===== src/rtl/ps2_pkg.sv =====
// Shared types and constants for the PS/2 host transmitter and receiver.
// States of the host-to-device transmit sequencer plus common byte codes.
package ps2_pkg;

    typedef enum logic [2:0] {
        ST_IDLE,
        ST_INHIBIT,
        ST_REQ,
        ST_DATA,
        ST_ACK,
        ST_WAIT_IDLE,
        ST_FAIL
    } ps2_state_e;

    localparam logic [7:0] CMD_SET_LED = 8'hED;
    localparam logic [7:0] CMD_ENABLE  = 8'hF4;
    localparam logic [7:0] CMD_RESET   = 8'hFF;

    localparam logic [7:0] ACK    = 8'hFA;
    localparam logic [7:0] RESEND = 8'hFE;
    localparam logic [7:0] BREAK  = 8'hF0;
    localparam logic [7:0] EXT    = 8'hE0;

    function automatic logic odd_parity(input logic [7:0] b);
        return ~^b;
    endfunction

endpackage


===== src/rtl/ps2_line_filter.sv =====
// Debounce for one PS/2 line: level moves only when all LEN samples agree.
// Also emits a one-cycle pulse on each filtered 1->0 transition.
module ps2_line_filter #(
    parameter int unsigned LEN = 4
) (
    input  logic clk,
    input  logic rst_n,
    input  logic raw,
    output logic lvl,
    output logic fall
);

    logic [LEN-1:0] sh_q, sh_d;
    logic           lvl_q, lvl_d;
    logic           fall_q, fall_d;

    // Shift in the raw pin and update the agreed level.
    always_comb begin
        sh_d   = {sh_q[LEN-2:0], raw};
        lvl_d  = lvl_q;
        if (&sh_q)
            lvl_d = 1'b1;
        else if (~|sh_q)
            lvl_d = 1'b0;
        fall_d = lvl_q & ~lvl_d;
    end

    // Idle PS/2 lines are pulled high, so reset to all ones.
    always_ff @(posedge clk or negedge rst_n) begin
        if (!rst_n) begin
            sh_q   <= '1;
            lvl_q  <= 1'b1;
            fall_q <= 1'b0;
        end else begin
            sh_q   <= sh_d;
            lvl_q  <= lvl_d;
            fall_q <= fall_d;
        end
    end

    assign lvl  = lvl_q;
    assign fall = fall_q;

endmodule


===== src/rtl/ps2_host_tx.sv =====
// PS/2 host-to-device command transmitter, open-drain via low-active enables.
// Define PS2_TX_RETRY_EN to retry a failed frame up to RETRY_MAX times.
module ps2_host_tx
    import ps2_pkg::*;
#(
    parameter int unsigned INHIBIT_CYCLES = 12000,
    parameter int unsigned TIMEOUT_CYCLES = 1500000,
    parameter int unsigned FILTER_LEN     = 4,
    parameter int unsigned RETRY_MAX      = 2
) (
    input  logic       clk_100mhz,
    input  logic       rst_n,
    input  logic       ps2_c,
    input  logic       ps2_d,
    output logic       ps2_c_oe,
    output logic       ps2_d_oe,
    input  logic [7:0] tx_data,
    input  logic       tx_valid,
    output logic       tx_ready,
    output logic       busy,
    output logic       tx_done,
    output logic       tx_err
);

    localparam int unsigned CNT_MAX =
        (TIMEOUT_CYCLES > INHIBIT_CYCLES) ? TIMEOUT_CYCLES : INHIBIT_CYCLES;
    localparam int unsigned CW = $clog2(CNT_MAX + 1);
    localparam logic [CW-1:0] INH_LAST = CW'(INHIBIT_CYCLES - 1);
    localparam logic [CW-1:0] TMO_LAST = CW'(TIMEOUT_CYCLES - 1);

    ps2_state_e    state_q, state_d;
    logic [CW-1:0] cnt_q, cnt_d;
    logic [3:0]    bit_cnt_q, bit_cnt_d;
    logic [7:0]    data_q, data_d;
    logic          par_q, par_d;
    logic [9:0]    sreg_q, sreg_d;
    logic          dbit_q, dbit_d;
    logic          done_q, done_d;
    logic          rdy_q;

    logic c_lvl, c_fall, d_lvl, unused_d_fall;
    logic accept, tmo, active, retry_ok;

    ps2_line_filter #(.LEN(FILTER_LEN)) u_filt_c (
        .clk  (clk_100mhz),
        .rst_n(rst_n),
        .raw  (ps2_c),
        .lvl  (c_lvl),
        .fall (c_fall)
    );

    ps2_line_filter #(.LEN(FILTER_LEN)) u_filt_d (
        .clk  (clk_100mhz),
        .rst_n(rst_n),
        .raw  (ps2_d),
        .lvl  (d_lvl),
        .fall (unused_d_fall)
    );

    assign accept = tx_valid & tx_ready;
    assign tmo    = (cnt_q == TMO_LAST);
    assign active = (state_q == ST_DATA) | (state_q == ST_ACK) |
                    (state_q == ST_WAIT_IDLE);

`ifdef PS2_TX_RETRY_EN
    logic [3:0] retry_q, retry_d;

    assign retry_ok = (retry_q < 4'(RETRY_MAX));

    // Count failed attempts of the current byte; cleared while idle.
    always_comb begin
        retry_d = retry_q;
        if (state_q == ST_IDLE)
            retry_d = '0;
        else if (state_q == ST_FAIL && retry_ok)
            retry_d = retry_q + 4'd1;
    end

    // Retry counter register.
    always_ff @(posedge clk_100mhz or negedge rst_n) begin
        if (!rst_n)
            retry_q <= '0;
        else
            retry_q <= retry_d;
    end
`else
    localparam int unsigned unused_retry_max = RETRY_MAX;

    assign retry_ok = 1'b0;
`endif

    // State and datapath registers.
    always_ff @(posedge clk_100mhz or negedge rst_n) begin
        if (!rst_n) begin
            state_q   <= ST_IDLE;
            cnt_q     <= '0;
            bit_cnt_q <= '0;
            data_q    <= '0;
            par_q     <= 1'b0;
            sreg_q    <= '1;
            dbit_q    <= 1'b1;
            done_q    <= 1'b0;
            rdy_q     <= 1'b0;
        end else begin
            state_q   <= state_d;
            cnt_q     <= cnt_d;
            bit_cnt_q <= bit_cnt_d;
            data_q    <= data_d;
            par_q     <= par_d;
            sreg_q    <= sreg_d;
            dbit_q    <= dbit_d;
            done_q    <= done_d;
            rdy_q     <= 1'b1;
        end
    end

    // Next-state sequencing of the host request and frame.
    always_comb begin
        state_d = state_q;
        unique case (state_q)
            ST_IDLE:
                if (accept) state_d = ST_INHIBIT;
            ST_INHIBIT:
                if (cnt_q == INH_LAST) state_d = ST_REQ;
            ST_REQ:
                state_d = ST_DATA;
            ST_DATA:
                if (c_fall) begin
                    if (bit_cnt_q == 4'd9) state_d = ST_ACK;
                end else if (tmo) begin
                    state_d = ST_FAIL;
                end
            ST_ACK:
                if (c_fall)
                    state_d = d_lvl ? ST_FAIL : ST_WAIT_IDLE;
                else if (tmo)
                    state_d = ST_FAIL;
            ST_WAIT_IDLE:
                if (c_lvl && d_lvl)
                    state_d = ST_IDLE;
                else if (tmo)
                    state_d = ST_FAIL;
            ST_FAIL:
                state_d = retry_ok ? ST_INHIBIT : ST_IDLE;
            default:
                state_d = ST_IDLE;
        endcase
    end

    // Counters, byte latch and the serial bit pipeline.
    always_comb begin
        cnt_d     = '0;
        bit_cnt_d = bit_cnt_q;
        data_d    = data_q;
        par_d     = par_q;
        sreg_d    = sreg_q;
        dbit_d    = dbit_q;
        done_d    = (state_q == ST_WAIT_IDLE) && (state_d == ST_IDLE);

        if (state_d != state_q)
            cnt_d = '0;
        else if (state_q == ST_INHIBIT)
            cnt_d = cnt_q + CW'(1);
        else if (active)
            cnt_d = c_fall ? '0 : cnt_q + CW'(1);

        if (state_d == ST_INHIBIT && state_q != ST_INHIBIT)
            bit_cnt_d = '0;
        else if (c_fall && (state_q == ST_DATA || state_q == ST_ACK)
                 && bit_cnt_q != 4'd11)
            bit_cnt_d = bit_cnt_q + 4'd1;

        if (accept) begin
            data_d = tx_data;
            par_d  = odd_parity(tx_data);
        end

        if (state_q == ST_INHIBIT && state_d == ST_REQ) begin
            sreg_d = {1'b1, par_q, data_q};
            dbit_d = 1'b0;
        end else if (state_q == ST_DATA && c_fall) begin
            dbit_d = sreg_q[0];
            sreg_d = {1'b1, sreg_q[9:1]};
        end
    end

    // Line enables and status outputs decoded from state.
    always_comb begin
        ps2_c_oe = (state_q == ST_INHIBIT) || (state_q == ST_REQ);
        ps2_d_oe = ((state_q == ST_REQ) || (state_q == ST_DATA)) && !dbit_q;
        busy     = (state_q != ST_IDLE);
        tx_ready = rdy_q && (state_q == ST_IDLE);
        tx_done  = done_q;
        tx_err   = (state_q == ST_FAIL) && !retry_ok;
    end

endmodule


===== config.mk =====
export PLATFORM = asap7
export DESIGN_NAME = ps2_host_tx
export DESIGN_NICKNAME = d
export VERILOG_FILES = /design/src/rtl/ps2_pkg.sv /design/src/rtl/ps2_line_filter.sv /design/src/rtl/ps2_host_tx.sv
export SDC_FILE = /design/constraint.sdc
export NUM_CORES = 1
export LEC_CHECK = 0
export ABC_AREA = 0
export BUFFER_PORTS_ARGS = -buffer_cell BUFx4_ASAP7_75t_R
export CAP_MARGIN = 20
export CORE_ASPECT_RATIO = 2
export CORE_MARGIN = 0.75
export CORE_UTILIZATION = 30
export CORNER = TC
export CTS_BUF_LIST = BUFx2_ASAP7_75t_R
export DETAILED_ROUTE_END_ITERATION = 6
export PLACE_DENSITY = 0.5
export SKIP_CTS_REPAIR_TIMING = 1
export SLEW_MARGIN = 10
export SYNTH_ARGS = -nofsm -noshare
export SYNTH_HDL_FRONTEND = slang
export SYNTH_SLANG_ARGS = --single-unit

===== constraint.sdc =====
# times in ps, capacitances in fF
create_clock -name clk_100mhz -period 660 [get_ports clk_100mhz]
set_input_delay 33 -clock clk_100mhz [delete_from_list [all_inputs] [get_ports clk_100mhz]]
set_output_delay 33 -clock clk_100mhz [all_outputs]
set_load 5 [all_outputs]

==> results of run 1 <==
[layout by cell type (no fill, tap or decap), drive strengths merged, types with 2 or more instances in the layout]
master / instances
OR4: 11
XOR2: 4
AND3: 28
INV: 40
OR3: 19
AO21: 22
AOI21: 3
XNOR2: 12
OA211: 6
OAI21: 14
BUF: 40
NOR2: 9
DFFASRHQN: 60
NAND2: 19
NOR3: 2
OR2: 6
TIEHI: 61
AO221: 6
OR5: 8
AND4: 5
AND2: 24
[sequential cells by signal, summed over array words and instances (netlist names), 3 cells and up]
register / cells
bit_cnt_q: 4
cnt_q: 21
data_q: 8
sreg_q: 9
state_q: 3
u_filt_c.sh_q: 4
u_filt_d.sh_q: 4
[worst reg2reg max path: cells and delay by family, from the launching register on]
kind | cells | stage delay (ps)
buf+inv | 1 | 58
flops | 1 | 97
simple gates | 4 | 218
compound gates | 1 | 33
[cell usage after synthesis (2+ instances only)]
cell	n	share of area [%]
AND2x2	24	4.6
AND3x1	27	5.1
AND4x1	5	1.1
AO21x1	22	4.2
AO221x1	6	1.9
AOI21x1	3	0.76
BUFx2	9	1.4
DFFASRHQNx1	60	50
INVx1	33	3.1
NAND2x1	19	3.6
NOR2x1	9	1.7
NOR3x1	2	0.70
OA211x2	6	1.5
OAI21x1	14	3.6
OR2x2	6	1.1
OR3x1	19	3.6
OR4x1	11	2.4
OR5x1	8	2.0
XNOR2x2	12	4.2
XOR2x2	4	1.4
[metrics by stage]
stage	hold WS [ps]	cells	worst slack [ps]
after global placement	45.5	503	251
after floorplan	6.33	367	271
final	7.14	532	237
after CTS	-35.9	519	242
after detailed placement	45.5	503	248
after global routing	1.07	532	224
[cell families after synthesis]
kind of cell	share of synthesized area (%)
other	0.0953
flip-flops	49.6
AND/OR/NAND/NOR	26.6
XOR/XNOR	5.59
buffers and inverters	4.77
AO/OA/AOI/OAI	13.4
[cell type report]
| type | count | area [um2] | share of cell area [%] |
|---|---|---|---|
| multi-input cells | 203 | 20.9 | 37.6 |
| inverters | 33 | 1.44 | 2.60 |
| clock buffers | 9 | 0.656 | 1.18 |
| repair buffers | 31 | 2.78 | 5.01 |
| flip-flops and latches | 60 | 22.7 | 40.9 |
| well taps | 128 | 3.73 | 6.72 |
| tie cells | 61 | 2.67 | 4.80 |
| clock inverters | 7 | 0.627 | 1.13 |
[per-layer routing]
layer | up-vias | GRT usage [%] | share of wire [%]
M7 | - | 0 | 0
M6 | 0 | 0 | 0
M5 | 0 | 2.89 | 4.5
M4 | 27 | 1.53 | 4.7
M3 | 122 | 13.6 | 58
M2 | 1793 | 10.6 | 32
M1 | 1187 | - | -
[worst max-delay path by stage]
stage                     end  cells after the start  startpoint  slack [ps]
detailed placement  cnt_q[20]                      6  state_q[1]         248
CTS                 cnt_q[19]                      6    cnt_q[0]         242
global route        cnt_q[20]                      6  state_q[2]         224
global placement    cnt_q[20]                      6  state_q[1]         251
floorplan           cnt_q[19]                      7    cnt_q[0]         271
finish              cnt_q[20]                      6  state_q[1]         237
[where the power goes]
part / internal [W] / switching (W)
sequential: 0.0000951 / 0.0000162
clock: 0.0000191 / 0.0000459
combinational: 0.0000349 / 0.0000318
==> out/results.ini, run 1 <==
[pwr]
power_w = 0.000243
power_density_nw_per_um2 = 4370
peakVddDrop_mv = 0.956
leakagePower_nw = 37.9

[clocking]
cts_max_path_buffers = 2
clock_latency_ps = 66
clk_pin_slew_worst_paths_ps = 36
cts_tree = built
cts_made_buffers = 9
clock-sinks = 60
ctsHtreeMaxLevel = 3
cts-root-buf = BUFx2

[sta]
hold_violations = 0
worst_pin_slew_ps = 171
slew_viol_final = 0
tns_ps = 0
clock_skew_ps = 6.74
fin_crit_ps = 423
fmax_mhz = 2360
min_period_over_period_pct = 64.1
rsz0062_at_grt = false
finalSetupViolations = 0
max_slew_margin_pct = 46.5

[cells_and_area]
area_delta_synth_final_pct = 21.1
final_area_um2 = 55.6
layout-drive-gt1-share_pct = 25.2
nNetsFinal = 412
fillers = 754
fin_util_pct = 37.0
diodes = 0

[min_path]
hold-path-endpoint = data_q[7]
hold_depth = 3
min_path_type = in2reg
hp-start = tx_data[7]

[logic_synthesis]
synth-main-ff-cell = DFFASRHQNx1
synth_area_um2 = 45.9
synth_warnings = 1
ys_types = 28
async_flop_share_pct = 100
avgSynthCellArea_um2 = 0.149
ys_ff_latch = 60
synthCells = 307
seq_area_frac_synth_pct = 49.6

[drt]
dr_wl_m3_um = 522
drt-total-wl_um = 897
drt_iter0_drc = 30
drc_errors = 0
wl_per_cell_um = 1.69
vias = 3129
dr.pass1.iters = 4
m2_length_um = 290
antenna_left = 0
wl_m4_um = 42
vias_per_cell = 5.88

[worst_setup_path]
crit_chain = INVx1 -> OR3x1 -> OR5x1 -> AO31x2 -> AND4x1 -> AND3x2
worst_ep_required_time_ps = 709
r2r_cells = 6
worst_path_max_delay_cell = DFFASRHQNx1
end_kind = flip-flop
cpPeakStageDelay_ps = 97
cp-start-kind = flip-flop
reg2reg_to = cnt_q[20]
r2r_setup_slack_ps = 237
cp.arrival_ps = 472
r2r-start = state_q[1]
path_max_fanout = 14
cp_num_buf_inv = 1
path_class = reg2reg
cp_top_family = simple AND/OR/NAND/NOR gates

[global_routing]
track_usage_pct = 5.96
grt_pass1_vias = 2957
grt_max_degree = 61
grt_pass1_wl_mm = 1.42
grt.overflow.total = 0

[floorplanning]
coreArea_um2 = 150
fp.dieW_um = 10.2
die_area_um2 = 195
initial_core_util_pct = 30.5
boundaryPins = 19
row_count = 64
die_h_um = 19.0

[place]
dp_hpwl_um = 654
numPortBuffers = 18
post_dp_cell_area_um2 = 53.3
gp_congestion = 0.579

[outcome]
run_status = complete, no violations

[run]
maxCapViolations = 0

Note: power is estimated with default switching activity, not from simulation.
==> inputs of run 2 (changes only) <==
clock period = 410 ps   (was 660 ps; I/O delays follow)
==> run 2 against run 1 <==
Compared with the run above: sequential cell count unchanged; total power increased by 59%; worst setup slack got worse by 200 ps; via count grew 0.93%; largest power group unchanged; first-iteration DRC count grew 140%; worst hold slack got worse by 3.2 ps; non-clock buffer count rose by 20; register-to-register slack got worse by 200 ps; routed wire length grew 3.7%; global-route usage grew 0.25 points; sequential power is 57% higher; die area is the same.
==> out/results.ini, run 2 (synthesis gave the netlist of run 1 again) <==
[sta]
rsz0062_at_grt = false  ; unchanged
max_slew_margin_pct = 40.3  ; was 46.5%
fin_crit_ps = 376  ; was 423 ps
slew_viol_final = 0  ; unchanged
min_period_over_period_pct = 91.8  ; was 64.1%
tns_ps = 0  ; unchanged
finalSetupViolations = 0  ; unchanged
worst_pin_slew_ps = 191  ; was 171 ps
clock_skew_ps = 6.65  ; was 6.74 ps
fmax_mhz = 2660  ; was 2360 MHz
hold_violations = 0  ; unchanged
whs_ps = 3.96  ; was 7.14 ps

[place]
gp_congestion = 0.598  ; was 0.579
dp.cells = 513  ; was 503
dp_hpwl_um = 679  ; was 654 um
numPortBuffers = 18  ; unchanged
post_dp_cell_area_um2 = 54.2  ; was 53.3 um2

[floorplanning]
die_area_um2 = 195  ; unchanged
boundaryPins = 19  ; unchanged
coreArea_um2 = 150  ; unchanged
row_count = 64  ; unchanged
die_h_um = 19.0  ; unchanged
initial_core_util_pct = 30.5  ; unchanged
fp.dieW_um = 10.2  ; unchanged

[global_routing]
grt_max_degree = 61  ; unchanged
grt_use_m4_pct = 1.68  ; was 1.53%
grt_busiest_layer = M3  ; unchanged
global_route.usage.m2_pct = 10.9  ; was 10.6%
grt_pass1_wl_mm = 1.46  ; was 1.42 mm
grtUsagem3_pct = 14.2  ; was 13.6%
grt.overflow.total = 0  ; unchanged
track_usage_pct = 6.21  ; was 5.96%
grt_pass1_vias = 3066  ; was 2957

[clocking]
clk_pin_slew_worst_paths_ps = 31  ; was 36 ps
cts_made_buffers = 9  ; unchanged
cts_max_path_buffers = 2  ; unchanged
ctsHtreeMaxLevel = 3  ; unchanged
clock-sinks = 60  ; unchanged
cts_tree = built  ; unchanged
cts-root-buf = BUFx2  ; unchanged
clock_latency_ps = 65  ; was 66 ps

[worst_setup_path]
path_class = reg2reg  ; unchanged
cp.arrival_ps = 423  ; was 472 ps
cpPeakStageDelay_ps = 80  ; was 97 ps
worst_path_max_delay_cell = DFFASRHQNx1  ; unchanged
cp_top_family = simple AND/OR/NAND/NOR gates  ; unchanged
worst_ep_required_time_ps = 457  ; was 709 ps
path_max_fanout = 5  ; was 14
crit_chain = OR5x1 -> OR4x1 -> OR5x1 -> OR4x1 -> XOR2x2 -> AND2x2  ; was INVx1 -> OR3x1 -> OR5x1 -> AO31x2 -> AND4x1 -> AND3x2
cp_num_buf_inv = 0  ; was 1
cp-start-kind = flip-flop  ; unchanged
end_kind = flip-flop  ; unchanged

[drt]
drt-total-wl_um = 930  ; was 897 um
vias = 3158  ; was 3129
antenna_left = 0  ; unchanged
drt_iter0_drc = 71  ; was 30
drc_errors = 0  ; unchanged
wl_per_cell_um = 1.68  ; was 1.69 um
dr.pass1.iters = 4  ; unchanged
vias_per_cell = 5.72  ; was 5.88

[cells_and_area]
layout-drive-gt1-share_pct = 28.8  ; was 25.2%
stdcell_count = 552  ; was 532
diodes = 0  ; unchanged
area_delta_synth_final_pct = 24.2  ; was 21.1%
final_area_um2 = 57.0  ; was 55.6 um2
largest_register_ffs = 21  ; unchanged
largestRegisters = cnt_q: 21 flops, sreg_q: 9 flops, data_q: 8 flops  ; unchanged
layout_common_cells = TIEHIx1 (61), DFFASRHQNx1 (60), INVx1 (33), BUFx2 (33), AND3x1 (27)  ; was TIEHIx1 (61), DFFASRHQNx1 (60), INVx1 (33)
nNetsFinal = 432  ; was 412
final_common_cell = TIEHIx1  ; unchanged
largest_register = cnt_q  ; unchanged

[pwr]
peakVddDrop_mv = 1.43  ; was 0.956 mV
leakagePower_nw = 40.1  ; was 37.9 nW
power_density_nw_per_um2 = 6790  ; was 4370 nW/um2

[min_path]
min_path_type = in2async  ; was in2reg

[outcome]
run_status = complete, no violations  ; unchanged

[run]
maxCapViolations = 0  ; unchanged

==> run 2: cell count changes in the layout (fill, tap and decap cells not counted), sizes merged <==
cell	before	now
INV	40	39
BUF	40	61
==> run 2: stage by stage <==
step | util (%) | total power (W) | worst slack [ps]
floorplan | - | 0.000267 | 20.8
finish | 37.9 | 0.000387 | 33.6
CTS | 36.8 | 0.000387 | 33.2
global route | 37.9 | 0.000405 | 24.2
global placement | 36.1 | 0.000293 | 43.8
detailed placement | 36.1 | 0.000294 | 40.9
==> run 2: worst register-to-register path, stage by stage, from the launching register on <==
cell	delay, ps
DFFASRHQNx1	80
OR5x1	60
OR4x1	44
OR5x1	65
OR4x1	54
XOR2x2	38
AND2x2	19
==> run 2: final cells by class <==
| type | instances | area, um2 |
|---|---|---|
| well taps | 128 | 3.73 |
| multi-input cells | 203 | 20.9 |
| repair buffers | 51 | 4.39 |
| tie cells | 61 | 2.67 |
| flip-flops and latches | 60 | 22.7 |
| fillers | 779 | 93.2 |
| clock buffers | 10 | 0.729 |
| inverters | 33 | 1.44 |
| clock inverters | 6 | 0.379 |
==> run 2: where the power goes <==
| group | total (W) | internal [W] | switching [W] | leakage (nW) |
|---|---|---|---|---|
| Clock | 0.0000936 | 0.0000287 | 0.0000649 | 1.04 |
| Sequential | 0.000174 | 0.000153 | 0.0000211 | 9.36 |
| Combinational | 0.000119 | 0.0000613 | 0.0000575 | 29.7 |
==> run 2: metal layers <==
| metal | vias up | routed length [um] |
|---|---|---|
| M7 | - | 0 |
| M6 | 0 | 0 |
| M5 | 0 | 37 |
| M4 | 31 | 31 |
| M3 | 82 | 547 |
| M2 | 1818 | 313 |
| M1 | 1227 | - |
==> run 2: path summary, 6_finish.rpt <==
| path | startpoint | to | slack [ps] | cells past startpoint |
|---|---|---|---|---|
| worst max-delay path | cnt_q[1] | cnt_q[19] | 34 | 6 |
| max in group asynchronous | rst_n | sreg_q[7] | 308 | 3 |
| min in group clk_100mhz | ps2_c | u_filt_c.sh_q[0] | 10 | 4 |
| worst min-delay path | rst_n | rdy_q | 4 | 3 |
| worst min register to register | u_filt_d.sh_q[0] | u_filt_d.sh_q[1] | 53 | 1 |
| worst max register to register | cnt_q[1] | cnt_q[19] | 34 | 6 |
==> inputs of run 3 (changes only) <==
clock period = 360 ps   (was 410 ps; I/O delays follow)
==> run 3 against run 2 <==
Compared with the run above: total power increased by 18%; clock skew up 0.34 ps; sequential power up 12%; worst setup slack got worse by 22 ps; clock power increased by 19%; sequential share of layout area decreased by 0.80 points; cell count increased by 2.4%; via count up 3.7%; critical path type unchanged.
==> out/results.ini, run 3 (synthesis gave the netlist of run 1 again) <==
[worst_setup_path]
cpPeakStageDelay_ps = 74  ; was 80 ps
r2r-start = cnt_q[7]  ; was cnt_q[1]
r2r_setup_slack_ps = 12  ; was 34 ps
cp_num_buf_inv = 0  ; unchanged
cp.arrival_ps = 395  ; was 423 ps
worst_path_max_delay_cell = DFFASRHQNx1  ; unchanged
cp-start-kind = flip-flop  ; unchanged
worst_ep_required_time_ps = 407  ; was 457 ps
path_class = reg2reg  ; unchanged
r2r_cells = 6  ; unchanged
end_kind = flip-flop  ; unchanged
path_max_fanout = 5  ; unchanged
crit_chain = OR4x1 -> OR4x1 -> OR5x1 -> OR4x1 -> XOR2x2 -> AND2x2  ; was OR5x1 -> OR4x1 -> OR5x1 -> OR4x1 -> XOR2x2 -> AND2x2
reg2reg_to = cnt_q[19]  ; unchanged
path_depth = 6  ; unchanged
cp_top_family = simple AND/OR/NAND/NOR gates  ; unchanged
cpMostUsedCell = OR4x1

[sta]
max_slew_margin_pct = 59.3  ; was 40.3%
rsz0062_at_grt = false  ; unchanged
fin_crit_ps = 348  ; was 376 ps
finalSetupViolations = 0  ; unchanged
fmax_mhz = 2870  ; was 2660 MHz
worst_pin_slew_ps = 130  ; was 191 ps
slew_viol_final = 0  ; unchanged
min_period_over_period_pct = 96.7  ; was 91.8%
clock_skew_ps = 6.99  ; was 6.65 ps
hold_violations = 0  ; unchanged
tns_ps = 0  ; unchanged

[floorplanning]
coreArea_um2 = 150  ; unchanged
row_count = 64  ; unchanged
fp.dieW_um = 10.2  ; unchanged
die_h_um = 19.0  ; unchanged
initial_core_util_pct = 30.5  ; unchanged
boundaryPins = 19  ; unchanged
die_area_um2 = 195  ; unchanged

[clocking]
clock-sinks = 60  ; unchanged
clock_latency_ps = 65  ; about the same
cts_tree = built  ; unchanged
clk_pin_slew_worst_paths_ps = 33  ; was 31 ps
cts-root-buf = BUFx2  ; unchanged
cts_max_path_buffers = 2  ; unchanged
cts_made_buffers = 9  ; unchanged
ctsHtreeMaxLevel = 3  ; unchanged

[drt]
drc_errors = 0  ; unchanged
wl_per_cell_um = 1.70  ; was 1.68 um
drt_iter0_drc = 19  ; was 71
antenna_left = 0  ; unchanged
dr.pass1.iters = 4  ; unchanged
drt-total-wl_um = 959  ; was 930 um
vias = 3274  ; was 3158
vias_per_cell = 5.79  ; was 5.72

[global_routing]
grt.overflow.total = 0  ; unchanged
grt_pass1_vias = 3037  ; was 3066
grt_pass1_wl_mm = 1.50  ; was 1.46 mm
grt_max_degree = 61  ; unchanged
track_usage_pct = 6.39  ; was 6.21%

[place]
numPortBuffers = 18  ; unchanged
gp_congestion = 0.563  ; was 0.598
dp_hpwl_um = 704  ; was 679 um
dp.cells = 521  ; was 513

[pwr]
leakagePower_nw = 42.2  ; was 40.1 nW
power_w = 0.000455  ; was 0.000387 W
power_density_nw_per_um2 = 7820  ; was 6790 nW/um2
peakVddDrop_mv = 1.67  ; was 1.43 mV

[cells_and_area]
stdcell_count = 565  ; was 552
final_common_cell = TIEHIx1  ; unchanged
diodes = 0  ; unchanged
nNetsFinal = 445  ; was 432
largestRegisters = cnt_q: 21 flops, sreg_q: 9 flops, data_q: 8 flops  ; unchanged
fin_util_pct = 38.7  ; was 37.9%
largest_register_ffs = 21  ; unchanged
largest_register = cnt_q  ; unchanged
layout_common_cells = TIEHIx1 (61), DFFASRHQNx1 (60), BUFx2 (35)  ; was TIEHIx1 (61), DFFASRHQNx1 (60), INVx1 (33), BUFx2 (33), AND3x1 (27)
fillers = 778  ; was 779
layout-drive-gt1-share_pct = 31.1  ; was 28.8%
area_delta_synth_final_pct = 26.8  ; was 24.2%

[min_path]
hold-path-endpoint = data_q[6]
hold_depth = 4
min_path_type = in2reg  ; was in2async
hp-start = tx_data[6]

[outcome]
run_status = complete, no violations  ; unchanged

[run]
maxCapViolations = 0  ; unchanged

[run 3: cell count changes in the layout (fill, tap and decap cells not counted)]
cell    delta
AND4x1     -1
INVx5      +1
BUFx3     +10
INVx3      +2
BUFx2      +2
INVx2      -2
AND4x2     +1
[run 3: power by group]
group	total (W)	internal (W)	leakage (nW)	switching (W)
combinational	0.000149	0.0000768	31.7	0.0000722
sequential	0.000195	0.000174	9.36	0.0000207
clock	0.000111	0.0000326	1.15	0.0000784
[run 3: worst max path at each step]
stage                  start        end  slack (ps)
floorplan           cnt_q[1]  cnt_q[19]         -19
global placement    cnt_q[0]   cnt_q[7]          12
detailed placement  cnt_q[3]  cnt_q[19]          11
CTS                 cnt_q[0]   cnt_q[7]           3
global route        cnt_q[1]  cnt_q[19]           3
finish              cnt_q[7]  cnt_q[19]          12
[run 3: cell type report]
type | instances | area, um2 | area share [%]
clock buffer | 9 | 0.656 | 1.13
tap | 128 | 3.73 | 6.42
sequential | 60 | 22.7 | 39.1
tie | 61 | 2.67 | 4.59
clock inverter | 7 | 0.510 | 0.877
inverter | 33 | 1.44 | 2.48
multi-input combinational | 203 | 20.9 | 36.0
timing repair buffer | 64 | 5.48 | 9.43
[run 3: through the flow]
step                      instance area (um2)  setup WS (ps)  hold slack, ps
after detailed placement                 54.9           11.4            30.6
after CTS                                56.1           3.26           -48.6
after floorplan                          48.5          -19.0           -8.67
final                                    58.2           12.0            11.5
after global routing                     58.2           2.55            2.22
after global placement                   54.9           11.7            30.5
[run 3: layer usage]
| layer | global-route usage [%] | vias up | part of all wire, % | routed length [um] |
|---|---|---|---|---|
| M1 | - | 1253 | - | - |
| M2 | 10.9 | 1883 | 31 | 301 |
| M3 | 15.0 | 105 | 61 | 583 |
| M4 | 1.44 | 33 | 3.5 | 34 |
| M5 | 3.29 | 0 | 4.2 | 40 |
| M6 | 0 | 0 | 0 | 0 |
| M7 | 0 | - | 0 | 0 |
[run 3: worst reg2reg max path, stage by stage, from the launching register on]
cell         delay, ps
DFFASRHQNx1         74
OR4x1               54
OR4x1               44
OR5x1               54
OR4x1               50
XOR2x2              38
AND2x2              19
